--- config.mk ---
export PLATFORM = ihp-sg13g2
export DESIGN_NAME = matrix_ascii_rx_flat
export DESIGN_NICKNAME = d
export VERILOG_FILES = /design/src/rtl/matrix_ascii_rx_if.sv /design/src/rtl/matrix_ascii_rx.sv /design/src/flat_wrapper.sv
export SDC_FILE = /design/constraint.sdc
export NUM_CORES = 1
export LEC_CHECK = 0
export BUFFER_PORTS_ARGS = -buffer_cell sg13g2_buf_4
export CORE_MARGIN = 20
export CORE_UTILIZATION = 48
export CTS_BUF_LIST = sg13g2_buf_8
export DETAILED_ROUTE_END_ITERATION = 12
export MAX_ROUTING_LAYER = Metal4
export PLACE_DENSITY = 0.74
export SLEW_MARGIN = 20
export SYNTH_ARGS = -nofsm -noshare
export SYNTH_HDL_FRONTEND = slang
export SYNTH_SLANG_ARGS = --single-unit
--- constraint.sdc ---
create_clock -name clk -period 5.16 [get_ports clk]
set_clock_uncertainty 0.15 [all_clocks]
set_input_delay 1.29 -clock clk [delete_from_list [all_inputs] [get_ports clk]]
set_output_delay 1.29 -clock clk [all_outputs]
set_load 0.02 [all_outputs]
--- src/rtl/matrix_ascii_rx_if.sv ---
// Bundle of the capture request, UART byte strobe and matrix result signals.
// The master side drives start/dimensions/bytes; the slave side (the receiver) returns the matrix.
interface matrix_ascii_rx_if #(
    parameter int ELEM_WIDTH = 8,
    parameter int MAX_DIM    = 5
);
    localparam int CNT_W = $clog2(MAX_DIM * MAX_DIM + 1);

    logic                                   start;
    logic [3:0]                             m;
    logic [3:0]                             n;
    logic                                   rx_valid;
    logic [7:0]                             rx_data;
    logic [ELEM_WIDTH*MAX_DIM*MAX_DIM-1:0]  out_matrix;
    logic [CNT_W-1:0]                       elem_cnt;
    logic                                   busy;
    logic                                   done;
    logic                                   error;

    modport master (
        output start, m, n, rx_valid, rx_data,
        input  out_matrix, elem_cnt, busy, done, error
    );

    modport slave (
        input  start, m, n, rx_valid, rx_data,
        output out_matrix, elem_cnt, busy, done, error
    );
endinterface

--- src/rtl/matrix_ascii_rx.sv ---
// Parses ASCII decimal numbers from a UART byte stream into an m x n matrix; RX_VALUE_CLAMP_EN saturates values >255.
// Latency: done/error one cycle after the terminating byte; accepts one byte per cycle, no backpressure.
module matrix_ascii_rx #(
    parameter int ELEM_WIDTH = 8,
    parameter int MAX_DIM    = 5
) (
    input  logic             clk,
    input  logic             rst,
    matrix_ascii_rx_if.slave bus
);
    localparam int              NUM_ELEM = MAX_DIM * MAX_DIM;
    localparam int              CNT_W    = $clog2(NUM_ELEM + 1);
    localparam logic [3:0]      MAX_DIM4 = 4'(MAX_DIM);
    localparam logic [CNT_W-1:0] CNT_ONE = 1;

    typedef enum logic [1:0] {IDLE, COLLECT, FINISH, FAIL} state_t;

    state_t                state_q, state_d;
    logic [3:0]            m_q, m_d;
    logic [3:0]            n_q, n_d;
    logic [CNT_W-1:0]      cnt_q, cnt_d;
    logic [9:0]            acc_q, acc_d;
    logic                  seen_q, seen_d;
    logic [ELEM_WIDTH-1:0] elem_q [NUM_ELEM];
    logic [ELEM_WIDTH-1:0] elem_d [NUM_ELEM];

    logic        is_digit;
    logic        is_sep;
    logic        dims_bad;
    logic [11:0] acc_next;
    logic [7:0]  total;

    always_comb begin
        state_d  = state_q;
        m_d      = m_q;
        n_d      = n_q;
        cnt_d    = cnt_q;
        acc_d    = acc_q;
        seen_d   = seen_q;
        elem_d   = elem_q;
        is_digit = (bus.rx_data >= 8'h30) && (bus.rx_data <= 8'h39);
        is_sep   = (bus.rx_data == 8'h20) || (bus.rx_data == 8'h0D) ||
                   (bus.rx_data == 8'h0A) || (bus.rx_data == 8'h2C);
        // acc_q never exceeds 255, so 12 bits hold acc*10+9 without wrap
        acc_next = 12'(acc_q) * 12'd10 + 12'(bus.rx_data - 8'h30);
        dims_bad = (bus.m == 4'd0) || (bus.m > MAX_DIM4) ||
                   (bus.n == 4'd0) || (bus.n > MAX_DIM4);
        total    = 8'(m_q) * 8'(n_q);

        case (state_q)
            IDLE: begin
                if (bus.start) begin
                    m_d    = bus.m;
                    n_d    = bus.n;
                    cnt_d  = '0;
                    acc_d  = '0;
                    seen_d = 1'b0;
                    for (int k = 0; k < NUM_ELEM; k++) elem_d[k] = '0;
                    state_d = dims_bad ? FAIL : COLLECT;
                end
            end
            COLLECT: begin
                if (bus.rx_valid) begin
                    if (is_digit) begin
                        if (acc_next > 12'd255) begin
`ifdef RX_VALUE_CLAMP_EN
                            acc_d  = 10'd255;
                            seen_d = 1'b1;
`else
                            state_d = FAIL;
`endif
                        end else begin
                            acc_d  = acc_next[9:0];
                            seen_d = 1'b1;
                        end
                    end else if (is_sep) begin
                        if (seen_q) begin
                            elem_d[cnt_q] = ELEM_WIDTH'(acc_q);
                            cnt_d  = cnt_q + CNT_ONE;
                            acc_d  = '0;
                            seen_d = 1'b0;
                            if (8'(cnt_q) + 8'd1 == total) state_d = FINISH;
                        end
                    end else begin
                        state_d = FAIL;
                    end
                end
            end
            FINISH:  state_d = IDLE;
            FAIL:    state_d = IDLE;
            default: state_d = IDLE;
        endcase
    end

    always_ff @(posedge clk) begin
        if (rst) begin
            state_q <= IDLE;
            m_q     <= '0;
            n_q     <= '0;
            cnt_q   <= '0;
            acc_q   <= '0;
            seen_q  <= 1'b0;
            for (int k = 0; k < NUM_ELEM; k++) elem_q[k] <= '0;
        end else begin
            state_q <= state_d;
            m_q     <= m_d;
            n_q     <= n_d;
            cnt_q   <= cnt_d;
            acc_q   <= acc_d;
            seen_q  <= seen_d;
            elem_q  <= elem_d;
        end
    end

    assign bus.busy     = (state_q == COLLECT);
    assign bus.done     = (state_q == FINISH);
    assign bus.error    = (state_q == FAIL);
    assign bus.elem_cnt = cnt_q;

    for (genvar k = 0; k < NUM_ELEM; k++) begin : g_out
        assign bus.out_matrix[k*ELEM_WIDTH +: ELEM_WIDTH] = elem_q[k];
    end
endmodule

--- src/flat_wrapper.sv ---
// flat-port wrapper written by rule: the top's interface ports become plain ports
module matrix_ascii_rx_flat 
#(
    parameter int ELEM_WIDTH = 8,
    parameter int MAX_DIM    = 5
)
  (clk, rst, bus_start, bus_m, bus_n, bus_rx_valid, bus_rx_data, bus_out_matrix, bus_elem_cnt, bus_busy, bus_done, bus_error);
  matrix_ascii_rx_if #(.ELEM_WIDTH(ELEM_WIDTH), .MAX_DIM(MAX_DIM)) bus_i ();
  input  logic clk;
  input  logic rst;
  input wire logic [$bits(bus_i.start)-1:0] bus_start;
  input wire logic [$bits(bus_i.m)-1:0] bus_m;
  input wire logic [$bits(bus_i.n)-1:0] bus_n;
  input wire logic [$bits(bus_i.rx_valid)-1:0] bus_rx_valid;
  input wire logic [$bits(bus_i.rx_data)-1:0] bus_rx_data;
  output wire logic [$bits(bus_i.out_matrix)-1:0] bus_out_matrix;
  output wire logic [$bits(bus_i.elem_cnt)-1:0] bus_elem_cnt;
  output wire logic [$bits(bus_i.busy)-1:0] bus_busy;
  output wire logic [$bits(bus_i.done)-1:0] bus_done;
  output wire logic [$bits(bus_i.error)-1:0] bus_error;
  assign bus_i.start = bus_start;
  assign bus_i.m = bus_m;
  assign bus_i.n = bus_n;
  assign bus_i.rx_valid = bus_rx_valid;
  assign bus_i.rx_data = bus_rx_data;
  assign bus_out_matrix = bus_i.out_matrix;
  assign bus_elem_cnt = bus_i.elem_cnt;
  assign bus_busy = bus_i.busy;
  assign bus_done = bus_i.done;
  assign bus_error = bus_i.error;
  matrix_ascii_rx #(.ELEM_WIDTH(ELEM_WIDTH), .MAX_DIM(MAX_DIM)) u_core (.clk(clk), .rst(rst), .bus(bus_i));
endmodule
==> results by group, run 1 <==
Timing
  • Total negative setup slack: 0 ns
  • Post-layout min period: approximately 3.6 ns
  • Final Slew Violations: 0
  • Final critical-path share of the clock period: between 70% and 80%
  • Fmax: 0.276 GHz
  • Final number of hold-violating endpoints: 0
  • Rel. slew slack: between 70% and 80%
  • Post-route setup slack: between 1.5 and 2 ns
  • Max-fanout violation count: 0
  • Slew @ Worst Pin: ~0.51 ns
  • RSZ-0062 raised after global routing: no
  • Setup violators final: 0

Cells and area
  • Commonest non-fill, non-tap cell in the layout: nor2_1
  • Fillers: 2211
  • Net count, final: roughly 1700
  • Share of layout cells above drive strength 1: between 10% and 20%
  • Finished Layout Cells: approximately 1700
  • Post-route core utilization: slightly above 60%
  • Commonest non-fill, non-tap cells in the layout: 251 x nor2_1, 227 x buf_4, 226 x dfrbpq_1, 226 x tiehi, 221 x a22oi_1
  • Ant. Diodes: 0
  • Area delta synth->final: 26.7%

Detailed routing
  • ANT nets after route: 0
  • Drt pass-1 iters: 4
  • Residual DRC: 0
  • Vias: 10400
  • DR WL/cell: slightly below 30 um
  • Drt via density: 6.03
  • Drt initial violations: between 500 and 600
  • DRT Wirelength: 51.7 mm

Global routing
  • Initial antenna violation count: 0
  • Global route overflow: 0
  • Vias in the first global route: ~11000
  • Largest net degree at the start of global routing: 9
  • First-pass GRT wire length: ~78 mm
  • Global-route usage over all layers: between 15 and 20%

Synth
  • Main combinational cell family by area after synthesis: simple AND/OR/NAND/NOR gates
  • Mux contribution to synthesized area: less than 1%
  • Complex-gate fraction of the synthesized area: between 10% and 20%
  • Most common flop cell mapped by yosys: dfrbpq_1
  • Distinct cells, synth: 42
  • Simple-gate area share of the yosys netlist: between 10% and 20%
  • Yosys reg bits: about 230
  • Mapped Area: 20700 um^2
  • Synth Area per Inst: 16.5 um^2
  • Cell count after synthesis: 1255
  • Sequential area share after synthesis: 53.6%
  • Syn. warnings: 1
  • Xor-xnor portion of the synthesized cell area: around 2.7%

Placement
  • Post-Place Cells: around 1700
  • Detailed Place HPWL: 40.6 mm
  • IO Port Bufs: roughly 230
  • Pre-CTS setup slack: 1.26 ns
  • GP Congestion: ~0.70

Power
  • Leak pwr: around 1200 nW
  • Net Sw Frac: approximately 17%
  • Switching power: slightly above 0.6 mW
  • PD cells: ~140 nW/um^2
  • Pint: approximately 3.0 mW
  • Seq pwr share: 65.7%
  • Combinational Power Share: 5.5%
  • Overall Power: roughly 3.6 mW
  • Clock share of power: roughly 29%
  • Max IR drop VDD: 1600 uV

Die
  • Die height: 248 um
  • Core box area: about 42000 um^2
  • Num tapcells: 0
  • Initial core utilization: about half
  • Io pins: between 200 and 250
  • Die W: 248 um
  • Rows: 54
  • Die Area: 61300 um^2

Clock network
  • Sink Count: 226
  • Skew-Pair Late Insertion Delay: ~0.28 ns
  • Max clock buf depth: 3
  • CTS root buffer: buf_8
  • H-tree depth reported by CTS: 3
  • Postcts setup bufs: 0
  • Total CTS buffers: 38
  • CTS clk-pin slew, worst paths: 0.03 ns
  • CTS resizes: 0
  • CTS tree: built
  • # hold bufs at CTS: 0

Worst hold path
  • Worst Hold Class: reg2reg
  • HP Start: u_core.acc_q[2]$_SDFFE_PP0P_

Flow run
  • Max Cap Viol: 0

Outcome
  • Outcome: complete, no violations

Setup path
  • Crit. Startpoint: bus_rx_data[2]
  • Critical path startpoint category: primary input
  • CP max FO: 8
  • Worst EP required: a little over 5 ns
  • CP endpoint kind: register
  • Crit Path Category: in2reg
  • R2r startpoint: u_core.acc_q[3]$_SDFFE_PP0P_
  • WP data arrival: 3.62 ns
through the flow:
stage / hold slack (ns) / cell area, um^2
floorplan: 0.125 / 22300
global placement: 0.144 / 25200
detailed placement: 0.149 / 25200
CTS: 0.157 / 26200
global route: 0.168 / 26200
finish: 0.158 / 26200
critical path, stage by stage:
cell and delay [ns]:
buf_4 0.07, buf_1 0.15, nand2b_1 0.09, o21ai_1 0.09
a22oi_1 0.09, or4_1 0.25, a21o_1 0.21, a21oi_1 0.32
buf_1 0.28, buf_1 0.24, o21ai_1 0.32, a22oi_1 0.16
nor2_1 0.06
cells in the mapped netlist, types with 2 or more instances:
| master | number | area [um^2] |
|---|---|---|
| a21o_1 | 10 | 127 |
| a21oi_1 | 41 | 372 |
| a221oi_1 | 7 | 102 |
| a22oi_1 | 221 | 2400 |
| and2_1 | 26 | 236 |
| and3_1 | 4 | 50.8 |
| buf_1 | 111 | 806 |
| buf_16 | 2 | 90.7 |
| buf_2 | 20 | 181 |
| buf_4 | 5 | 72.6 |
| buf_8 | 7 | 165 |
| dfrbpq_1 | 226 | 11100 |
| inv_1 | 22 | 120 |
| mux2_1 | 8 | 145 |
| nand2_1 | 61 | 443 |
| nand2b_1 | 19 | 172 |
| nand3_1 | 14 | 127 |
| nand3b_1 | 6 | 76.2 |
| nand4_1 | 12 | 131 |
| nor2_1 | 251 | 1820 |
| nor2b_1 | 9 | 81.6 |
| nor3_1 | 31 | 281 |
| nor4_1 | 7 | 76.2 |
| o21ai_1 | 67 | 608 |
| or2_1 | 9 | 81.6 |
| or3_1 | 5 | 63.5 |
| or4_1 | 3 | 43.5 |
| xnor2_1 | 31 | 450 |
| xor2_1 | 7 | 102 |
registers in the layout, indices dropped and copies added, names as in the netlist:
register and count:
u_core.state_q 2, u_core.bus.elem_cnt 5, u_core.acc_q 10, u_core.m_q 4
u_core.seen_q 1, u_core.n_q 4, u_core.bus.out_matrix 200
metal layers:
layer	vias up	global-route usage (%)	routed length (um)
Metal1	5297	-	-
Metal2	4841	27.5	27000
Metal5	-	-	0
Metal3	308	17.1	22900
Metal4	0	0.0640	1730
final cells by class:
cell class                 count  area [um^2]  share of cell area [%]
inverter                      24          138                   0.526
timing repair buffer         354         4220                    16.1
clock inverter                 2         16.3                  0.0623
multi-input combinational    859         8140                    31.1
tie                          226         1640                    6.26
sequential                   226        11100                    42.3
clock buffer                  41          967                    3.69
cells by family (layout without fill, tap and decap cells):
group | after synthesis | after routing
other | 1 | 226
multiplexers | 9 | 9
AO/OA/AOI/OAI | 348 | 348
XOR/XNOR | 38 | 38
AND/OR/NAND/NOR | 464 | 464
flip-flops | 226 | 226
buffers and inverters | 169 | 421
final timing paths:
check,end,slack [ns],cells past startpoint
worst min-delay path,u_core.acc_q[2]$_SDFFE_PP0P_,0.16,2
worst max register to register,u_core.acc_q[7]$_SDFFE_PP0P_,1.87,14
worst min register to register,u_core.acc_q[2]$_SDFFE_PP0P_,0.16,2
worst max-delay path,u_core.bus.out_matrix[18]$_SDFFE_PP0P_,1.54,13
power by group through the flow:
stage / Combinational, mW / Sequential, mW / Clock, mW
2_1_floorplan: 0.158 / 2.40 / 0
3_3_place_gp: 0.192 / 2.41 / 0
3_5_place_dp: 0.194 / 2.41 / 0
4_1_cts: 0.194 / 2.38 / 1.05
5_1_grt: 0.221 / 2.38 / 1.12
6_report: 0.200 / 2.38 / 1.05
(Power assumes the default switching activity.)
==> inputs of run 2 (changes only) <==
--- a/config.mk
+++ b/config.mk
@@ -11,7 +11,7 @@
 export CTS_BUF_LIST = sg13g2_buf_8
 export DETAILED_ROUTE_END_ITERATION = 12
 export MAX_ROUTING_LAYER = Metal4
-export PLACE_DENSITY = 0.74
+export PLACE_DENSITY = 0.77
 export SLEW_MARGIN = 20
 export SYNTH_ARGS = -nofsm -noshare
 export SYNTH_HDL_FRONTEND = slang
==> constraint.sdc (replaced) <==
create_clock -name clk -period 3.3 [get_ports clk]
set_clock_uncertainty 0.15 [all_clocks]
set_input_delay 0.825 -clock clk [delete_from_list [all_inputs] [get_ports clk]]
set_output_delay 0.825 -clock clk [all_outputs]
set_load 0.02 [all_outputs]
==> run 2 against run 1 <==
Net effect:
- wire length fell by 0.43%
- setup slack worse by 1.2 ns
- first-iteration DRC count increased by 27%
- global-route usage increased by 0.072 points
==> results by group, run 2 (synthesized netlist as in run 1, its figures left out) <==
Placement
  • IO Port Bufs: 227 (unchanged)
  • Pre-CTS setup slack: 0.164 ns (-1.10 ns)
  • Detailed Place HPWL: 40.5 mm (-0.46%)
  • GP Congestion: 0.710 (+0.85%)

Setup path
  • Crit Path Category: reg2reg
  • Worst EP required: 3.30 ns (-1.86 ns)
  • CP endpoint kind: register
  • R2r startpoint: u_core.acc_q[3]$_SDFFE_PP0P_
  • Crit. Startpoint: u_core.acc_q[3]$_SDFFE_PP0P_
  • Critical path startpoint category: register
  • WP data arrival: 2.95 ns (-0.67 ns)
  • CP max FO: 8 (unchanged)
  • Cell count of the worst reg-to-reg path: 14 (unchanged)

Die
  • Die height: 248 um (unchanged)
  • Die W: 248 um (unchanged)
  • Initial core utilization: 48.8% (unchanged)
  • Core box area: 42300 um^2 (unchanged)
  • Rows: 54 (unchanged)
  • Num tapcells: 0 (unchanged)
  • Io pins: 228 (unchanged)
  • Die Area: 61300 um^2 (unchanged)

Cells and area
  • Storage element area: 11100 um^2 (unchanged)
  • Max reg flops: 200 (unchanged)
  • Commonest non-fill, non-tap cell in the layout: nor2_1
  • Area occupied by multi-input gates: 8140 um^2 (unchanged)
  • Ant. Diodes: 0 (unchanged)
  • Area delta synth->final: 27.3%
  • Commonest non-fill, non-tap cells in the layout: 251 x nor2_1, 229 x buf_4, 226 x dfrbpq_1, 226 x tiehi, 221 x a22oi_1
  • Fillers: 2215 (+0.18%)
  • Share of layout cells above drive strength 1: 16.9% (+0.72 points)
  • Net count, final: 1758 (+0.51%)

Timing
  • Final critical-path share of the clock period: 89.3%
  • Setup violators final: 0 (unchanged)
  • Fmax: 0.339 GHz
  • Rel. slew slack: 79.6% (+0.10 points)
  • Slew @ Worst Pin: 0.510 ns (-0.00255 ns)
  • Total negative setup slack: 0 ns (unchanged)
  • Post-route setup slack: 0.354 ns (-1.18 ns)
  • RSZ-0062 raised after global routing: no
  • Post-layout min period: 2.95 ns
  • Final number of hold-violating endpoints: 0 (unchanged)
  • Max-fanout violation count: 0 (unchanged)
  • Final Slew Violations: 0 (unchanged)

Clock network
  • Sink Count: 226 (unchanged)
  • CTS resizes: 0 (unchanged)
  • Postcts setup bufs: 0 (unchanged)
  • # hold bufs at CTS: 0 (unchanged)
  • CTS root buffer: buf_8
  • CTS tree: built
  • H-tree depth reported by CTS: 3 (unchanged)
  • Total CTS buffers: 38 (unchanged)
  • CTS clk-pin slew, worst paths: 0.03 ns (about the same)
  • Max clock buf depth: 3 (unchanged)
  • Skew-Pair Late Insertion Delay: 0.28 ns (about the same)

Worst hold path
  • HP Start: u_core.bus.out_matrix[19]$_SDFFE_PP0P_
  • Worst Hold Class: reg2reg
  • WHS Path Cells: 2 (unchanged)

Detailed routing
  • DRT Wirelength: 51.4 mm (-0.43%)
  • Drt pass-1 iters: 5 (+1)
  • Drt via density: 6.10 (+1.1%)
  • Drt initial violations: 684 (+27%)
  • Vias: 10600 (+1.6%)
  • DR WL/cell: 29.5 um (-0.95%)
  • Residual DRC: 0 (unchanged)
  • ANT nets after route: 0 (unchanged)

Power
  • PD cells: 216 nW/um^2 (+56%)
  • Leak pwr: 1150 nW (-0.70%)
  • Max IR drop VDD: 4080 uV (+150%)

Global routing
  • Largest net degree at the start of global routing: 9 (unchanged)
  • Global route overflow: 0 (unchanged)
  • Vias in the first global route: 10800 (+1.4%)
  • Initial antenna violation count: 0 (unchanged)
  • Global-route usage over all layers: 15.1% (+0.072 points)
  • First-pass GRT wire length: 78.4 mm (+0.44%)

Flow run
  • Max Cap Viol: 0 (unchanged)

Outcome
  • Outcome: complete, no violations
run 2: path summary, 6_finish.rpt:
kind	slack, ns	end
worst max-delay path	0.35	u_core.acc_q[1]$_SDFFE_PP0P_
worst min-delay path	0.16	u_core.bus.out_matrix[19]$_SDFFE_PP0P_
worst max register to register	0.35	u_core.acc_q[1]$_SDFFE_PP0P_
worst min register to register	0.16	u_core.bus.out_matrix[19]$_SDFFE_PP0P_
run 2: final cells by class:
type,instances,share of cell area (%)
inverters,24,0.524
multi-input cells,859,30.9
clock inverters,2,0.0620
repair buffers,363,16.5
flip-flops and latches,226,42.1
tie cells,226,6.23
clock buffers,41,3.67
run 2: report_power, final:
part           internal, mW  switching [mW]
Combinational        0.0702           0.245
Sequential             3.72         0.00937
Clock                 0.920           0.714
Total                  4.71           0.969
run 2: per-stage QoR:
| step | std cells | total power, mW | hold slack (ns) | instance area [um^2] | utilization [%] |
|---|---|---|---|---|---|
| floorplan | 1480 | 4.00 | 0.125 | 22300 | - |
| global placement | 1698 | 4.07 | 0.144 | 25300 | 59.9 |
| detailed placement | 1698 | 4.07 | 0.150 | 25300 | 59.9 |
| CTS | 1741 | 5.67 | 0.159 | 26300 | 62.2 |
| global route | 1741 | 5.82 | 0.172 | 26300 | 62.2 |
| finish | 1741 | 5.68 | 0.158 | 26300 | 62.2 |
run 2: per-layer routing:
layer   wire [um]  track usage (%)
Metal4       2120            0.142
Metal2      26900             27.9
Metal3      22400             16.9
Metal5          0                -
run 2: worst max-delay path, stage by stage, from the launching register on:
cell	delay, ns
dfrbpq_1	0.25
buf_1	0.20
buf_1	0.19
nor2_1	0.06
o21ai_1	0.09
nand3b_1	0.13
o21ai_1	0.38
a221oi_1	0.16
nor4_1	0.25
nand3_1	0.11
mux2_2	0.18
or2_1	0.15
o21ai_1	0.17
buf_1	0.22
o21ai_1	0.11
==> inputs of run 3 (changes only) <==
--- a/config.mk
+++ b/config.mk
@@ -11,7 +11,7 @@
 export CTS_BUF_LIST = sg13g2_buf_8
 export DETAILED_ROUTE_END_ITERATION = 12
 export MAX_ROUTING_LAYER = Metal4
-export PLACE_DENSITY = 0.77
+export PLACE_DENSITY = 0.87
 export SLEW_MARGIN = 20
 export SYNTH_ARGS = -nofsm -noshare
 export SYNTH_HDL_FRONTEND = slang
==> run 3 against run 2 <==
Net effect:
- largest cell class unchanged
- fmax fell by 0.52%
- hold slack is essentially flat
- core utilization hardly changed
- highest routed layer unchanged
- clock power hardly changed
- largest power group unchanged
- critical path type is now in2reg
==> results by group, run 3 (synthesized netlist as in run 1, its figures left out) <==
Die
  • Initial core utilization: 48.8% (unchanged)
  • Die Area: 61300 um^2 (unchanged)
  • Rows: 54 (unchanged)
  • Io pins: 228 (unchanged)
  • Die W: 248 um (unchanged)
  • Die height: 248 um (unchanged)
  • Core box area: 42300 um^2 (unchanged)
  • Num tapcells: 0 (unchanged)

Timing
  • Slew @ Worst Pin: 0.509 ns (-0.000825 ns)
  • Setup violators final: 0 (unchanged)
  • Rel. slew slack: 79.7% (about the same)
  • Post-route setup slack: 0.338 ns (-0.0155 ns)
  • Final number of hold-violating endpoints: 0 (unchanged)
  • Total negative setup slack: 0 ns (unchanged)
  • Final critical-path share of the clock period: 89.7% (+0.47 points)
  • RSZ-0062 raised after global routing: no
  • Fmax: 0.338 GHz (-0.52%)
  • Worst hold margin: 0.157 ns (-0.000210 ns)
  • Post-layout min period: 2.96 ns (+0.0155 ns)
  • Max-fanout violation count: 0 (unchanged)
  • Final Slew Violations: 0 (unchanged)

Detailed routing
  • Routed Metal2 length: 27.5 mm (+2.2%)
  • Vias: 10700 (+0.68%)
  • Metal3 wire length: 21.9 mm (-2.2%)
  • ANT nets after route: 0 (unchanged)
  • DR WL/cell: 29.8 um (+0.76%)
  • Drt pass-1 iters: 5 (unchanged)
  • Drt via density: 6.14 (+0.74%)
  • Residual DRC: 0 (unchanged)
  • Drt initial violations: 688 (+0.58%)
  • Length of routed Metal4 wiring: 2.39 mm (+13%)
  • DRT Wirelength: 51.8 mm (+0.70%)

Setup path
  • Max incr delay on CP: 0.43 ns (+0.05 ns)
  • R2r startpoint: u_core.acc_q[0]$_SDFFE_PP0P_
  • R2r endpoint: u_core.acc_q[6]$_SDFFE_PP0P_
  • Flop2flop setup slack: 0.34 ns (-0.02 ns)
  • Critical path startpoint category: primary input
  • CP endpoint kind: register
  • Crit Path Category: in2reg
  • Worst path cell trace: buf_4, inv_1, nand4_1, o21ai_1, a22oi_1, or4_1, nor4_1, buf_1, and2_1, buf_1, a22oi_1, nor2_1
  • Cell count of the worst reg-to-reg path: 14 (unchanged)
  • CP max FO: 8 (unchanged)
  • Crit-path slowest cell: nor4_1
  • Worst EP required: 3.29 ns (about the same)
  • WP data arrival: 2.95 ns (about the same)

Worst hold path
  • Worst Hold End: u_core.bus.out_matrix[85]$_SDFFE_PP0P_
  • WHS Path Cells: 2 (unchanged)
  • HP Start: u_core.bus.out_matrix[85]$_SDFFE_PP0P_
  • Worst Hold Class: reg2reg

Power
  • Overall Power: 5.68 mW (about the same)
  • Leak pwr: 1160 nW (+1.0%)
  • Net Sw Frac: 17.0% (-0.078 points)
  • Pint: 4.71 mW (about the same)
  • Clock share of power: 28.7% (about the same)
  • Switching power: 0.964 mW (-0.49%)
  • Seq pwr share: 65.7% (about the same)
  • Max IR drop VDD: 4600 uV (+13%)
  • Combinational Power Share: 5.6% (about the same)
  • PD cells: 216 nW/um^2 (about the same)

Global routing
  • Initial antenna violation count: 0 (unchanged)
  • Global-route usage over all layers: 15.1% (-0.015 points)
  • Largest net degree at the start of global routing: 9 (unchanged)
  • Global route overflow: 0 (unchanged)
  • First-pass GRT wire length: 78.4 mm (unchanged)
  • Vias in the first global route: 10600 (-1.8%)

Clock network
  • Postcts setup bufs: 0 (unchanged)
  • CTS tree: built
  • Sink Count: 226 (unchanged)
  • Total CTS buffers: 38 (unchanged)
  • # hold bufs at CTS: 0 (unchanged)
  • H-tree depth reported by CTS: 3 (unchanged)
  • CTS root buffer: buf_8
  • CTS clk-pin slew, worst paths: 0.03 ns (about the same)
  • Skew-Pair Late Insertion Delay: 0.28 ns (about the same)
  • Max clock buf depth: 3 (unchanged)
  • CTS resizes: 0 (unchanged)

Cells and area
  • Cell area after layout: 26300 um^2 (about the same)
  • Area delta synth->final: 27.3% (about the same)
  • Share of layout cells above drive strength 1: 16.7% (-0.16 points)
  • Fillers: 2157 (-2.6%)
  • Net count, final: 1757 (-0.057%)
  • Commonest non-fill, non-tap cell in the layout: nor2_1
  • Max reg flops: 200 (unchanged)
  • Commonest non-fill, non-tap cells in the layout: 251 x nor2_1, 227 x buf_4, 226 x dfrbpq_1, 226 x tiehi, 221 x a22oi_1
  • Ant. Diodes: 0 (unchanged)

Placement
  • IO Port Bufs: 227 (unchanged)
  • Pre-CTS setup slack: 0.162 ns (-0.00207 ns)
  • Placed Area: 25300 um^2 (about the same)
  • Detailed Place HPWL: 41.2 mm (+1.7%)
  • GP Congestion: 0.726 (+2.4%)

Outcome
  • Outcome: complete, no violations

Flow run
  • Max Cap Viol: 0 (unchanged)
[run 3: cell count changes in the layout (fill, tap and decap cells not counted)]
cell | before | now
buf_1 | 122 | 125
buf_8 | 43 | 44
inv_2 | 1 | 2
buf_4 | 229 | 227
buf_2 | 10 | 7
inv_1 | 23 | 22
[run 3: worst max-delay path by stage]
stage / start / end / slack, ns / cells after the start
global placement: bus_rx_data[1] / u_core.acc_q[4]$_SDFFE_PP0P_ / 0.27 / 13
detailed placement: bus_rx_data[5] / u_core.bus.out_matrix[128]$_SDFFE_PP0P_ / 0.16 / 12
CTS: u_core.acc_q[0]$_SDFFE_PP0P_ / u_core.acc_q[6]$_SDFFE_PP0P_ / 0.38 / 14
finish: bus_rx_data[5] / u_core.bus.out_matrix[64]$_SDFFE_PP0P_ / 0.34 / 12
global route: u_core.acc_q[5]$_SDFFE_PP0P_ / u_core.acc_q[6]$_SDFFE_PP0P_ / 0.13 / 13
floorplan: bus_rx_data[1] / u_core.acc_q[7]$_SDFFE_PP0P_ / 0.54 / 15
[run 3: stage by stage]
stage                     instances  utilization (%)
after floorplan                1480                -
after global placement         1697             59.8
after detailed placement       1697             59.8
after CTS                      1740             62.2
after global routing           1740             62.2
final                          1740             62.2
[run 3: cell type report]
type                    count  area [um^2]  share of cell area (%)
clock buffers              41          967                    3.68
clock inverters             2         18.1                  0.0690
inverters                  24          138                   0.524
multi-input cells         859         8140                    30.9
flip-flops and latches    226        11100                    42.1
tie cells                 226         1640                    6.23
repair buffers            362         4340                    16.5
[run 3: power groups by stage]
stage          Sequential (mW)  Clock, mW  Combinational, mW
2_1_floorplan             3.76          0              0.247
3_3_place_gp              3.77          0              0.299
3_5_place_dp              3.77          0              0.303
4_1_cts                   3.73       1.64              0.305
5_1_grt                   3.73       1.73              0.350
6_report                  3.73       1.63              0.318
[run 3: critical path, delay by kind of cell]
family	cells	cell delay, ns
AND/OR/NAND/NOR	5	1.21
buffers and inverters	4	0.62
AO/OA/AOI/OAI	3	0.29
[run 3: per-layer routing]
layer   GRT usage [%]  vias to the layer above  share of wire (%)
Metal5              -                        -                  0
Metal4          0.363                        0                4.6
Metal3           16.2                      411                 42
Metal2           28.6                     4965                 53
Metal1              -                     5310                  -
